**src/rtl/fir_channel_sched_if.sv**
```systemverilog
// fir_channel_sched_if: per-channel sample handshake in, tagged result handshake out
interface fir_channel_sched_if #(
  parameter int NUM_CH = 2,
  parameter int IN_BITS = 4,
  parameter int OUT_BITS = 16,
  parameter int CH_BITS = (NUM_CH > 1) ? $clog2(NUM_CH) : 1
);
  logic [NUM_CH-1:0] in_valid;
  logic [NUM_CH-1:0] in_ready;
  logic [NUM_CH*IN_BITS-1:0] in_data;
  logic out_valid;
  logic out_ready;
  logic [OUT_BITS-1:0] out_data;
  logic [CH_BITS-1:0] out_ch;
  modport master (
    output in_valid, in_data, out_ready,
    input in_ready, out_valid, out_data, out_ch
  );
  modport slave (
    input in_valid, in_data, out_ready,
    output in_ready, out_valid, out_data, out_ch
  );
endinterface

```
**src/rtl/fir_channel_sched.sv**
```systemverilog
// fir_channel_sched: round-robin serial FIR scheduler; FIR_SCHED_CLEAR_EN adds clr_valid/clr_ch history clear
module fir_channel_sched #(
  parameter int NUM_CH = 2,
  parameter int NUM_TAPS = 5,
  parameter int IN_BITS = 4,
  parameter int OUT_BITS = 16
) (
  input logic clk,
  input logic rst,
`ifdef FIR_SCHED_CLEAR_EN
  input logic clr_valid,
  input logic [((NUM_CH > 1) ? $clog2(NUM_CH) : 1)-1:0] clr_ch,
`endif
  fir_channel_sched_if.slave bus
);
  localparam int CH_BITS = (NUM_CH > 1) ? $clog2(NUM_CH) : 1;
  localparam int TAP_BITS = $clog2(NUM_TAPS);
  typedef enum logic [1:0] {IDLE, ACCUM, OUTPUT} state_t;
  state_t state, state_n;
  logic [IN_BITS-1:0] taps [NUM_CH][NUM_TAPS];
  logic [OUT_BITS-1:0] acc, acc_n, out_data;
  logic [TAP_BITS-1:0] tap_idx;
  logic [CH_BITS-1:0] rr_ptr, cur_ch, gnt, out_ch;
  logic [NUM_CH-1:0] clr_sel;
  logic gnt_vld, accept, clr_hit, last_tap, out_valid;
  if (NUM_CH < 1 || NUM_TAPS < 2 ||
      64'(NUM_TAPS) * ((64'd1 << IN_BITS) - 64'd1) >= (64'd1 << OUT_BITS)) begin : g_param_chk
    $error("fir_channel_sched: illegal parameters or OUT_BITS too narrow for NUM_TAPS*(2^IN_BITS-1)");
  end
`ifdef FIR_SCHED_CLEAR_EN
  assign clr_hit = state == IDLE && clr_valid && int'(clr_ch) < NUM_CH;
  assign clr_sel = clr_hit ? NUM_CH'(1) << clr_ch : '0;
`else
  assign clr_hit = 1'b0;
  assign clr_sel = '0;
`endif
  always_comb begin
    gnt = '0;
    gnt_vld = 1'b0;
    for (int i = 0; i < NUM_CH; i++)
      for (int c = 0; c < NUM_CH; c++)
        if (!gnt_vld && bus.in_valid[c] && (int'(rr_ptr) + i) % NUM_CH == c) begin
          gnt = CH_BITS'(c);
          gnt_vld = 1'b1;
        end
  end
  assign accept = state == IDLE && gnt_vld && !clr_hit && !rst;
  assign bus.in_ready = accept ? NUM_CH'(1) << gnt : '0;
  assign acc_n = acc + OUT_BITS'(taps[cur_ch][tap_idx]);
  assign last_tap = tap_idx == TAP_BITS'(NUM_TAPS - 1);
  assign bus.out_valid = out_valid;
  assign bus.out_data = out_data;
  assign bus.out_ch = out_ch;
  always_comb begin
    state_n = state;
    case (state)
      IDLE: state_n = accept ? ACCUM : IDLE;
      ACCUM: state_n = last_tap ? OUTPUT : ACCUM;
      default: state_n = bus.out_ready ? IDLE : OUTPUT;
    endcase
  end
  always_ff @(posedge clk) begin
    if (rst) begin
      state <= IDLE;
      acc <= '0;
      tap_idx <= '0;
      rr_ptr <= '0;
      cur_ch <= '0;
      out_valid <= 1'b0;
      out_data <= '0;
      out_ch <= '0;
    end else begin
      state <= state_n;
      if (accept) begin
        acc <= '0;
        tap_idx <= '0;
        cur_ch <= gnt;
        rr_ptr <= (int'(gnt) == NUM_CH - 1) ? '0 : gnt + 1'b1;
      end
      if (state == ACCUM) begin
        acc <= acc_n;
        tap_idx <= tap_idx + 1'b1;
        if (last_tap) begin
          out_data <= acc_n;
          out_ch <= cur_ch;
          out_valid <= 1'b1;
        end
      end
      if (state == OUTPUT && bus.out_ready) out_valid <= 1'b0;
    end
  end
  // a channel's history moves only on its own accept, so idle channels keep theirs
  always_ff @(posedge clk) begin
    for (int c = 0; c < NUM_CH; c++)
      if (rst || clr_sel[c]) begin
        for (int k = 0; k < NUM_TAPS; k++) taps[c][k] <= '0;
      end else if (accept && gnt == CH_BITS'(c)) begin
        taps[c][0] <= bus.in_data[c*IN_BITS +: IN_BITS];
        for (int k = 1; k < NUM_TAPS; k++) taps[c][k] <= taps[c][k-1];
      end
  end
endmodule

```
**src/flat_wrapper.sv**
```systemverilog
// flat-port wrapper written by rule: the top's interface ports become plain ports
module fir_channel_sched_flat 
#(
  parameter int NUM_CH = 2,
  parameter int NUM_TAPS = 5,
  parameter int IN_BITS = 4,
  parameter int OUT_BITS = 16
)
  (clk, rst, bus_in_valid, bus_in_data, bus_out_ready, bus_in_ready, bus_out_valid, bus_out_data, bus_out_ch);
  fir_channel_sched_if #(.NUM_CH(NUM_CH), .IN_BITS(IN_BITS), .OUT_BITS(OUT_BITS)) bus_i ();
  input logic clk;
  input logic rst;
  input wire logic [$bits(bus_i.in_valid)-1:0] bus_in_valid;
  input wire logic [$bits(bus_i.in_data)-1:0] bus_in_data;
  input wire logic [$bits(bus_i.out_ready)-1:0] bus_out_ready;
  output wire logic [$bits(bus_i.in_ready)-1:0] bus_in_ready;
  output wire logic [$bits(bus_i.out_valid)-1:0] bus_out_valid;
  output wire logic [$bits(bus_i.out_data)-1:0] bus_out_data;
  output wire logic [$bits(bus_i.out_ch)-1:0] bus_out_ch;
  assign bus_i.in_valid = bus_in_valid;
  assign bus_i.in_data = bus_in_data;
  assign bus_i.out_ready = bus_out_ready;
  assign bus_in_ready = bus_i.in_ready;
  assign bus_out_valid = bus_i.out_valid;
  assign bus_out_data = bus_i.out_data;
  assign bus_out_ch = bus_i.out_ch;
  fir_channel_sched #(.NUM_CH(NUM_CH), .NUM_TAPS(NUM_TAPS), .IN_BITS(IN_BITS), .OUT_BITS(OUT_BITS)) u_core (.clk(clk), .rst(rst), .bus(bus_i));
endmodule
```
**config.mk**
```make
export PLATFORM = ihp-sg13g2
export DESIGN_NAME = fir_channel_sched_flat
export DESIGN_NICKNAME = d
export VERILOG_FILES = /design/src/rtl/fir_channel_sched_if.sv /design/src/rtl/fir_channel_sched.sv /design/src/flat_wrapper.sv
export SDC_FILE = /design/constraint.sdc
export NUM_CORES = 1
export LEC_CHECK = 0
export BUFFER_PORTS_ARGS = -buffer_cell sg13g2_buf_2
export CAP_MARGIN = 5
export CORE_ASPECT_RATIO = 0.5
export CORE_UTILIZATION = 65
export DETAILED_ROUTE_END_ITERATION = 6
export MAX_ROUTING_LAYER = Metal4
export PLACE_DENSITY = 0.95
export SYNTH_ARGS = -nofsm -noshare
export SYNTH_HDL_FRONTEND = slang
export SYNTH_SLANG_ARGS = --single-unit
export TNS_END_PERCENT = 30
```
**constraint.sdc**
```tcl
create_clock -name clk -period 3.36 [get_ports clk]
set_input_delay 0.168 -clock clk [delete_from_list [all_inputs] [get_ports clk]]
set_output_delay 0.168 -clock clk [all_outputs]
set_load 0.005 [all_outputs]
```
==> results of run 1 <==
cell type report:
cell class	instances	share of cell area
Inverter	21	0.01106
Sequential cell	82	0.3886
Timing Repair Buffer	79	0.06108
Clock inverter	14	0.007372
Clock buffer	17	0.07249
Tie cell	82	0.05757
Multi-Input combinational cell	414	0.4018
synthesized netlist by cell type (2+ instances only):
library cell and number:
a21oi_1 25, buf_16 4, xnor2_1 3, o21ai_1 79, nand3_1 26, nand2_2 3, dfrbpq_1 82, xor2_1 2
a22oi_1 18, buf_4 5, and3_1 8, nand2_1 110, inv_1 21, and4_1 7, buf_2 6, a21o_2 2
nand3b_1 2, buf_8 8, mux2_1 4, nor4_2 7, a21o_1 11, buf_1 28, nand4_1 8, nor3_2 4
and2_1 9, nor4_1 6, nor2_1 33, mux4_1 7, nor3_1 17, nand2b_1 4, a21oi_2 11
sequential cells by signal (all words and copies together) (netlist names), named ones only:
signal / cells
u_core.taps: 40
u_core.acc: 16
u_core.bus.out_data: 16
u_core.tap_idx: 3
u_core.state: 2
u_core.bus.out_ch: 1
u_core.bus.out_valid: 1
u_core.cur_ch: 1
u_core.rr_ptr: 1
worst max-delay path, stage by stage, from the launching register on:
cell	delay [ns]
dfrbpq_1	0.28
buf_1	0.32
mux4_1	0.31
a22oi_1	0.11
o21ai_1	0.16
o21ai_1	0.17
a21o_2	0.13
buf_1	0.18
buf_1	0.23
a21o_1	0.18
nand3_1	0.10
a22oi_1	0.09
report_power, final:
part	switching, W	internal [W]	total, W
logic	0.0000998	0.0000564	0.000156
clock network	0.000326	0.000724	0.00105
registers	0.0000156	0.00135	0.00137
per-stage QoR:
| step | utilization | worst slack [ns] | std cells | hold slack (ns) |
|---|---|---|---|---|
| 2_1_floorplan | - | 1.838 | 650 | 0.2636 |
| 3_3_place_gp | 0.7235 | 1.186 | 678 | 0.2832 |
| 3_5_place_dp | 0.7235 | 1.047 | 678 | 0.2901 |
| 4_1_cts | 0.7863 | 1.013 | 709 | 0.01717 |
| 5_1_grt | 0.7863 | 0.7971 | 709 | 0.01487 |
| 6_report | 0.7863 | 0.9539 | 709 | 0.03184 |
per-layer routing:
metal   vias up  track usage
Metal1     2238            -
Metal2     2034       0.2638
Metal3      225       0.1373
Metal4        0     0.005268
Metal5        -            -
logic make-up after synthesis:
group,count (synthesis),synth area share
buf+inv,72,0.09060
flops,82,0.4468
other cells,1,0.0008072
simple gates,251,0.2512
mux,11,0.03773
xor+xnor,5,0.008072
compound gates,147,0.1648
worst paths after layout:
path / startpoint / endpoint / slack (ns)
worst max register to register: u_core.tap_idx[0] / u_core.acc[11] / 0.95
worst min register to register: u_core.taps[1][1] / u_core.taps[1][1] / 0.30
worst min-delay path: bus_in_data[7] / u_core.taps[1][19] / 0.03
worst max-delay path: u_core.tap_idx[0] / u_core.acc[11] / 0.95
==> summary.txt, run 1 <==
Finish
  • Fillers: 531
  • Share of cells above drive strength 1: 0.1128
  • Most frequent cells in the layout: nand2_1 (110), dfrbpq_1 (82), tiehi (82)
  • Multi-input gate area: between 0.004 and 0.005 mm²
  • Commonest non-fill, non-tap cell in the layout: nand2_1
  • Seq. cell area: around 0.004 mm²
  • Final nets: 710
  • Fin area: 0.01034 mm²
  • Antenna cell count: 0
  • Area growth syn-to-layout: 14.95%

Floorplan
  • Chip Width: roughly 200 µm
  • Core ar.: 0.01315 mm²
  • Row count: 21
  • Initial Util: 0.6841
  • Die area: roughly 0.024 mm²
  • Io pins: 33
  • Well Taps: 0
  • Die height: approximately 120 µm

Power
  • Max IR drop VDD: 3443 µV
  • Static Leak: roughly 240 nW
  • Total power: around 0.0026 W
  • PD cells: 248.9 mW/mm²

Route
  • DRT antenna net count: 0
  • WL Metal4: approximately 1.2 mm
  • Routed wire length: 16.56 mm
  • Wl on Metal2: 8.769 mm
  • Vias/cell: between 6 and 7
  • WL/cell: ~23 µm
  • Metal3 WL: between 6 and 7 mm
  • DRT iter0 DRCs: between 300 and 400
  • Residual DRC count: 0
  • Highest routed metal layer: Metal4
  • Total number of vias: between 4,000 and 5,000
  • DR pass1 iterations: 4

Synthesis
  • Mapped Cells: approximately 570
  • Cell variety after synth: 40
  • Synth Flop Type: dfrbpq_1
  • Synthesized cell area: around 0.009 mm²
  • Yosys reg bits: a little over 80
  • Synth top area share: 0.4468
  • Area leader, netlist: dfrbpq_1
  • Sequential share of the synthesized area: 0.4468
  • Warnings from Yosys: 1
  • Syn avg cell area: approximately 16 µm²
  • Synth area leaders: dfrbpq_1 (45%), nand2_1 (8.9%), o21ai_1 (8.0%)

Worst setup path
  • Worst path arrival time: 2.57 ns
  • CP Data Required Time: ~3.5 ns
  • Critical path type: reg -> reg
  • CP startpoint kind: flip-flop
  • R2R cell count: 11
  • Critical path fanouts, max: 8
  • Crit end category: flip-flop

STA
  • Worst Max-Slew Pin Slew: about 0.38 ns
  • Final Max Slew Viols: 0
  • Endpoints failing setup: 0
  • RSZ-0062 raised after global routing: false
  • Final Cycle Share: 0.7161
  • Final setup TNS: 0 ns
  • Clock skew: ~0.0033 ns
  • Max Fclk: 415.6 MHz
  • Relative slew slack: 0.8500
  • Max-fanout violation count: 1
  • Final Hold Vio Count: 0
  • Clock period minus worst slack: 2.406 ns

Placed design
  • DPL Wire Length: 11.93 mm
  • Number of port buffers: 32
  • Placer congestion estimate: between 0.5 and 0.6
  • Placed Area: around 0.0095 mm²

Global routing
  • Antenna violations before repair: 0
  • Pin count of the biggest net entering global routing: 17
  • Overflow left after global routing: 0
  • Total GRT Usage: 0.1356
  • Vias in the first global route: approximately 4,400
  • First-pass GRT wire length: about 27 mm

Min path
  • Hold Path Class: in -> reg
  • Hold depth: 3

Outcome
  • Status: finished with violations
  • Violated checks: max-fanout violations

Clock network
  • Clk sinks: just over 80
  • Skew-Pair Late Insertion Delay: 0.29 ns
  • CTS tree: done
  • Post-CTS Hold Buffers: 0
  • H-tree depth: 4
  • CTS clock-pin slew for the worst setup and hold paths: around 0.03 ns
  • Deepest clock path buffer count: 2
  • Post-CTS resize count: 0
  • Root Driver: buf_8
  • Number of CTS-inserted buffers: 17
  • Setup bufs post-CTS: 0

Job
  • Max-cap violations: 0
No activity file was read; power rests on OpenSTA's default activity.
==> run 2: changes to the inputs <==
--- a/config.mk
+++ b/config.mk
@@ -5,13 +5,14 @@
 export SDC_FILE = /design/constraint.sdc
 export NUM_CORES = 1
 export LEC_CHECK = 0
+export ABC_AREA = 1
 export BUFFER_PORTS_ARGS = -buffer_cell sg13g2_buf_2
 export CAP_MARGIN = 5
 export CORE_ASPECT_RATIO = 0.5
-export CORE_UTILIZATION = 65
+export CORE_UTILIZATION = 59
 export DETAILED_ROUTE_END_ITERATION = 6
 export MAX_ROUTING_LAYER = Metal4
-export PLACE_DENSITY = 0.95
+export PLACE_DENSITY = 0.9
 export SYNTH_ARGS = -nofsm -noshare
 export SYNTH_HDL_FRONTEND = slang
 export SYNTH_SLANG_ARGS = --single-unit
==> constraint.sdc (replaced) <==
create_clock -name clk -period 2.5 [get_ports clk]
set_input_delay 0.125 -clock clk [delete_from_list [all_inputs] [get_ports clk]]
set_output_delay 0.125 -clock clk [all_outputs]
set_load 0.005 [all_outputs]
==> run 2 against run 1 <==
  * The run still ends with max-fanout violations unresolved
  * Clock power rose by 34%
  * Flip-flop and latch count unchanged
  * Worst setup slack got worse by 0.81 ns
  * Utilization is 1.5 points lower
  * Combinational power increased by 32%
  * Area after synthesis fell by 20%
  * Die area is 8.9% lower
  * Power grew 34%
  * Non-clock buffer count decreased by 8
  * Global-route usage down 0.93 points
  * Synthesized cell count decreased by 17%
  * Count of clock-buffer cells in the layout did not move
  * Largest cell class is now registers
==> summary.txt, run 2 <==
Route
  • Routed wire length: 14.00 mm
  • Wl on Metal2: approximately 7.3 mm
  • Residual DRC count: 0
  • WL Metal4: 1.195 mm
  • Total number of vias: around 3,600
  • DRT iter0 DRCs: 352
  • Metal3 WL: 5.455 mm
  • DRT antenna net count: 0
  • Vias/cell: 5.616
  • DR pass1 iterations: 4
  • WL/cell: 22.04 µm

STA
  • Worst Max-Slew Pin Slew: about 0.34 ns
  • Clock skew: roughly 0.0036 ns
  • Final setup TNS: 0 ns
  • Relative slew slack: 0.8662
  • Min Hold Slack: roughly 0.023 ns
  • Final Hold Vio Count: 0
  • Endpoints failing setup: 0
  • Final Max Slew Viols: 0
  • Max Fclk: 425.0 MHz
  • Clock period minus worst slack: 2.353 ns
  • Max-fanout violation count: 1
  • Final Cycle Share: 0.9411

Synthesis
  • Post-synth top cells: nand2_1 (105), dfrbpq_1 (82), inv_1 (65)
  • Sequential share of the synthesized area: 0.5567
  • Synth top area share: 0.5567
  • Cell variety after synth: 26
  • Syn avg cell area: 15.35 µm²
  • Yosys reg bits: 82
  • Area leader, netlist: dfrbpq_1
  • Synth Flop Type: dfrbpq_1
  • Warnings from Yosys: 1
  • Mapped Cells: 470
  • Synthesized cell area: a little over 0.007 mm²
  • Most numerous cell in the Yosys netlist: nand2_1
  • Synth area leaders: dfrbpq_1 (56%), nand2_1 (11%), o21ai_1 (7.8%)

Placed design
  • Inst Count DP: 591
  • DPL Wire Length: ~9.7 mm
  • Placer congestion estimate: 0.5595
  • Placed Area: 0.008118 mm²
  • Number of port buffers: 32

Worst setup path
  • CP dominant cell by count: nand2_2
  • Worst r2r dst: u_core.acc[15]
  • Crit end category: flip-flop
  • Critical path type: reg -> reg
  • Crit path launch: u_core.tap_idx[0]
  • Worst path arrival time: about 2.5 ns
  • CP Data Required Time: between 2 and 3 ns
  • Crit-path cells: nor2_2 -> nand2_2 -> nand2_1 -> nor2_1 -> nand2_1 -> nand3_1 -> nand2_2 -> nand2_2 -> o21ai_1 -> nand2_1 -> nand2_2 -> nand2_2 -> nand2_2 -> nand4_1 -> nor3_2 -> nand4_1 -> nor3_2 -> buf_1 -> nand2_1 -> nand2_1 -> nand3_1 -> a21oi_1
  • Critical path fanouts, max: 8
  • Critical Path Sink: u_core.acc[15]
  • Reg2Reg Launch Point: u_core.tap_idx[0]
  • Delay-heaviest family, CP: simple AND/OR/NAND/NOR gates
  • Slowest CP cell: dfrbpq_2
  • R2R cell count: 22
  • Buf/Inv on CP: 1
  • Slowest stage delay, CP: 0.22 ns
  • WP depth: 22
  • Flop-to-flop setup slack: roughly 0.15 ns
  • CP startpoint kind: flip-flop

Finish
  • Commonest non-fill, non-tap cell in the layout: nand2_1
  • Largest reg by FF count: u_core.taps
  • Non-filler cells, final: about 640
  • Fillers: about 450
  • Antenna cell count: 0
  • Share of cells above drive strength 1: 0.1134
  • Final nets: roughly 640
  • Most frequent cells in the layout: nand2_1 (103), tiehi (82), dfrbpq_1 (80)
  • Area growth syn-to-layout: 26.13%
  • Fin area: just over 0.009 mm²
  • Largest register FFs: 40
  • Registers with the most flip-flops: u_core.taps: 40 flops, u_core.acc: 16 flops, u_core.bus.out_data: 16 flops

Clock network
  • Root Driver: buf_8
  • Number of CTS-inserted buffers: 17
  • CTS clock-pin slew for the worst setup and hold paths: 0.03 ns
  • Skew-Pair Late Insertion Delay: 0.29 ns
  • CTS tree: done
  • Clk sinks: 82
  • Deepest clock path buffer count: 2
  • H-tree depth: 4

Outcome
  • Violated checks: max-fanout violations
  • Status: finished with violations

Floorplan
  • Chip Width: around 190 µm
  • Row count: 20
  • Initial Util: 0.6118
  • Die height: between 100 and 150 µm
  • Well Taps: 0
  • Die area: 0.02167 mm²
  • Io pins: 33
  • Core ar.: between 0.01 and 0.015 mm²

Min path
  • Hold Path Class: in -> reg
  • Hold depth: 3

Power
  • PD cells: 379.7 mW/mm²
  • Static Leak: roughly 240 nW
  • Max IR drop VDD: 3858 µV

Global routing
  • Overflow left after global routing: 0
  • Pin count of the biggest net entering global routing: 17
  • Vias in the first global route: about 3,500
  • Antenna violations before repair: 0
  • First-pass GRT wire length: between 20 and 25 mm
  • Total GRT Usage: 0.1263

Job
  • Max-cap violations: 0
run 2: cell types whose count changed after synthesis, moves of 8 or more:
cell,before,now
buf_1,28,15
a21oi_2,11,2
nor3_1,17,2
o21ai_1,79,62
and3_1,8,0
nor2_1,33,21
a22oi_1,18,6
inv_1,21,65
a21oi_1,25,46
nand3_1,26,18
a21o_1,11,0
run 2: cell type report:
type                    instances  area [µm²]  area share
inverters                      67       370.1     0.04067
flip-flops and latches         82        4021      0.4418
tie cells                      82       595.1     0.06539
multi-input cells             302        2669      0.2933
clock buffers                  17       749.3     0.08234
repair buffers                 71       620.5     0.06818
clock inverters                14       76.20    0.008373
run 2: what timing repair did:
item	in CTS	in global routing
setup buffers	0	8
hold endpoints to repair	5	0
endpoints found under the setup margin	0	9
resized for setup	0	7
hold buffers	5	0
run 2: worst reg2reg max path, stage by stage (launching register included):
cell	delay, ns
dfrbpq_2	0.22
nor2_2	0.17
nand2_2	0.08
nand2_1	0.04
nor2_1	0.04
nand2_1	0.05
nand3_1	0.12
nand2_2	0.07
nand2_2	0.07
o21ai_1	0.14
nand2_1	0.08
nand2_2	0.06
nand2_2	0.06
nand2_2	0.06
nand4_1	0.15
nor3_2	0.13
nand4_1	0.18
nor3_2	0.15
buf_1	0.11
nand2_1	0.05
nand2_1	0.05
nand3_1	0.07
a21oi_1	0.07
run 2: logic make-up (layout without fill, tap and decap cells):
family / Yosys count / after routing / synth area share
compound gates: 117 / 117 / 0.1508
xor+xnor: 15 / 15 / 0.03017
simple gates: 170 / 170 / 0.1873
buf+inv: 85 / 169 / 0.07393
other cells: 1 / 82 / 0.001006
flops: 82 / 82 / 0.5567
run 2: how the worst min path moves through the flow:
stage	from	end	slack [ns]
2_1_floorplan	bus_in_data[0]	u_core.taps[0][16]	0.22
3_3_place_gp	u_core.taps[0][2]	u_core.taps[0][2]	0.28
3_5_place_dp	u_core.taps[0][2]	u_core.taps[0][2]	0.28
4_1_cts	bus_in_data[5]	u_core.taps[1][17]	0.007
5_1_grt	bus_in_data[5]	u_core.taps[1][17]	0.02
6_report	bus_in_data[6]	u_core.taps[1][18]	0.02
run 2: per-layer routing:
layer,track usage,up-vias,part of all wire
Metal1,-,1813,-
Metal2,0.2482,1575,0.52
Metal3,0.1254,178,0.39
Metal4,0.005583,0,0.085
Metal5,-,-,0
run 2: power breakdown:
part           switching [W]  internal, W  total [W]
clock network       0.000437     0.000973    0.00141
registers          0.0000186      0.00182    0.00184
logic               0.000143    0.0000620   0.000206
total               0.000599      0.00286    0.00346
run 2: stage by stage:
| stage | worst slack [ns] | power, W | util |
|---|---|---|---|
| 2_1_floorplan | 0.3574 | 0.001984 | - |
| 4_1_cts | 0.03558 | 0.003459 | 0.7652 |
| 3_5_place_dp | 0.1053 | 0.002034 | 0.6883 |
| 3_3_place_gp | 0.2504 | 0.002025 | 0.6883 |
| 5_1_grt | -0.01084 | 0.003548 | 0.7717 |
| 6_report | 0.1473 | 0.003456 | 0.7717 |
==> run 3: changes to the inputs <==
--- a/config.mk
+++ b/config.mk
@@ -8,11 +8,10 @@
 export ABC_AREA = 1
 export BUFFER_PORTS_ARGS = -buffer_cell sg13g2_buf_2
 export CAP_MARGIN = 5
-export CORE_ASPECT_RATIO = 0.5
-export CORE_UTILIZATION = 59
+export CORE_UTILIZATION = 28
 export DETAILED_ROUTE_END_ITERATION = 6
 export MAX_ROUTING_LAYER = Metal4
-export PLACE_DENSITY = 0.9
+export PLACE_DENSITY = 0.52
 export SYNTH_ARGS = -nofsm -noshare
 export SYNTH_HDL_FRONTEND = slang
 export SYNTH_SLANG_ARGS = --single-unit
==> run 3 against run 2 <==
  * The run still ends with max-fanout violations unresolved
  * Sequential power hardly changed
  * Clock power about the same
  * Combinational power is 2% lower
  * Sequential share of layout area down 0.38 points
  * Die area rose by 76%
  * Non-clock buffer count is 5 higher
  * Fmax grew 4.7%
  * Clock skew up 0.0017 ns
  * Flip-flop and latch count unchanged
  * Count of clock-buffer cells in the layout is the same
  * Register-to-register slack better by 0.11 ns
  * Routed wire length decreased by 6.4%
  * Largest power group unchanged
==> summary.txt, run 3 (synthesis gave the netlist of run 2 again) <==
Outcome
  • Status: finished with violations
  • Violated checks: max-fanout violations

Clock network
  • CTS tree: done
  • Skew-Pair Late Insertion Delay: about 0.30 ns
  • Number of CTS-inserted buffers: 17
  • Clk sinks: 82
  • Root Driver: buf_8
  • Deepest clock path buffer count: 2
  • H-tree depth: 4
  • CTS clock-pin slew for the worst setup and hold paths: roughly 0.030 ns

Route
  • Total number of vias: approximately 3,300
  • Routed wire length: approximately 13 mm
  • Residual DRC count: 0
  • WL/cell: a little over 20 µm
  • DRT iter0 DRCs: ~140
  • DRT antenna net count: 0
  • Vias/cell: ~5.2
  • DR pass1 iterations: 4

Floorplan
  • Row count: 42
  • Die height: between 150 and 200 µm
  • Initial Util: 0.2844
  • Chip Width: ~200 µm
  • Well Taps: 0
  • Die area: roughly 0.038 mm²
  • Core ar.: between 0.02 and 0.03 mm²
  • Io pins: 33

STA
  • RSZ-0062 raised after global routing: false
  • Max Fclk: ~450 MHz
  • Min Hold Slack: around 0.045 ns
  • Final Cycle Share: 0.8985
  • Relative slew slack: 0.8718
  • Clock skew: roughly 0.0054 ns
  • Clock period minus worst slack: between 2 and 2.5 ns
  • Worst Max-Slew Pin Slew: roughly 0.32 ns
  • Final setup TNS: 0 ns
  • Final Hold Vio Count: 0
  • Max-fanout violation count: 1
  • Final Max Slew Viols: 0
  • Final worst slack: 0.2539 ns
  • Endpoints failing setup: 0

Global routing
  • Overflow left after global routing: 0
  • Vias in the first global route: ~3,500
  • First-pass GRT wire length: about 21 mm
  • Pin count of the biggest net entering global routing: 17
  • Total GRT Usage: 0.06597
  • Antenna violations before repair: 0

Placed design
  • Placer congestion estimate: 0.5910
  • Setup slack after placement: between 0.1 and 0.15 ns
  • DPL Wire Length: 10.11 mm
  • Number of port buffers: 32

Finish
  • Area growth syn-to-layout: 27.21%
  • Share of cells above drive strength 1: 0.1172
  • Largest register FFs: 40
  • Commonest non-fill, non-tap cell in the layout: nand2_1
  • Final Util: 0.3617
  • Final nets: around 640
  • Most frequent cells in the layout: nand2_1 (103), tiehi (82), dfrbpq_1 (80)
  • Largest reg by FF count: u_core.taps
  • Fillers: ~1,700
  • Antenna cell count: 0
  • Registers with the most flip-flops: u_core.taps: 40 flops, u_core.acc: 16 flops, u_core.bus.out_data: 16 flops

Worst setup path
  • Crit end category: flip-flop
  • Slowest CP cell: dfrbpq_2
  • Slowest stage delay, CP: about 0.23 ns
  • CP startpoint kind: flip-flop
  • Critical path fanouts, max: 8
  • Worst path arrival time: ~2.4 ns
  • Crit-path cells: inv_1 -> nor2_2 -> buf_1 -> a21oi_1 -> nand3_1 -> nand3_1 -> nand2_1 -> xor2_1 -> nand2_1 -> nand2_2 -> nand2_2 -> nand2_2 -> nand4_1 -> buf_2 -> nor3_2 -> nand4_1 -> buf_2 -> nand2b_1 -> xnor2_1 -> nand2_1 -> a21oi_1
  • CP Data Required Time: 2.67 ns
  • Critical path type: reg -> reg

Power
  • PD cells: 376.1 mW/mm²
  • Total power: around 0.0035 W
  • Static Leak: roughly 1000 nW
  • Max IR drop VDD: roughly 6400 µV

Job
  • Max-cap violations: 0

Min path
  • Hold Path Class: in -> reg
run 3: area by class of cell:
class,count,area [µm²],share of cell area
clock buffers,17,749.3,0.08164
multi-input cells,302,2669,0.2908
inverters,67,368.3,0.04013
repair buffers,76,700.4,0.07630
tie cells,82,595.1,0.06483
flip-flops and latches,82,4021,0.4380
clock inverters,14,76.20,0.008302
run 3: path summary, 6_finish.rpt:
path	start	to	slack (ns)	cells past startpoint
setup / recovery	u_core.tap_idx[0]	u_core.acc[13]	0.25	21
hold / removal	bus_out_ready	u_core.state[1]	0.05	4
setup reg to reg	u_core.tap_idx[0]	u_core.acc[13]	0.25	21
hold reg to reg	u_core.taps[0][2]	u_core.taps[0][2]	0.29	2
run 3: per-layer routing:
metal	track usage	vias to the layer above	wire (µm)
Metal1	-	1828	-
Metal2	0.1153	1450	6939
Metal3	0.07789	68	5778
Metal4	0.001155	0	383
Metal5	-	-	0
run 3: critical path: cells and delay by family (launching register included):
family,cells,cell delay [ns]
simple gates,13,1.08
buf+inv,4,0.42
xor+xnor,2,0.26
flops,1,0.23
compound gates,2,0.13
run 3: repair_timing:
| item | CTS | global route |
|---|---|---|
| endpoints found under the setup margin | 0 | 9 |
| hold buffers | 9 | 0 |
| endpoints found under the hold margin | 10 | 0 |
| setup buffers | 0 | 6 |
| resized for setup | 0 | 7 |
run 3: where the power goes:
group | internal (W) | switching [W] | total (W)
clock | 0.000974 | 0.000437 | 0.00141
sequential | 0.00182 | 0.0000183 | 0.00184
combinational | 0.0000656 | 0.000135 | 0.000201
total | 0.00286 | 0.000590 | 0.00345
run 3: metrics by stage:
step	instance area (µm²)	instances
after floorplan	7804	551
after global placement	8141	594
after detailed placement	8141	594
after CTS	9114	634
after global routing	9179	640
final	9179	640
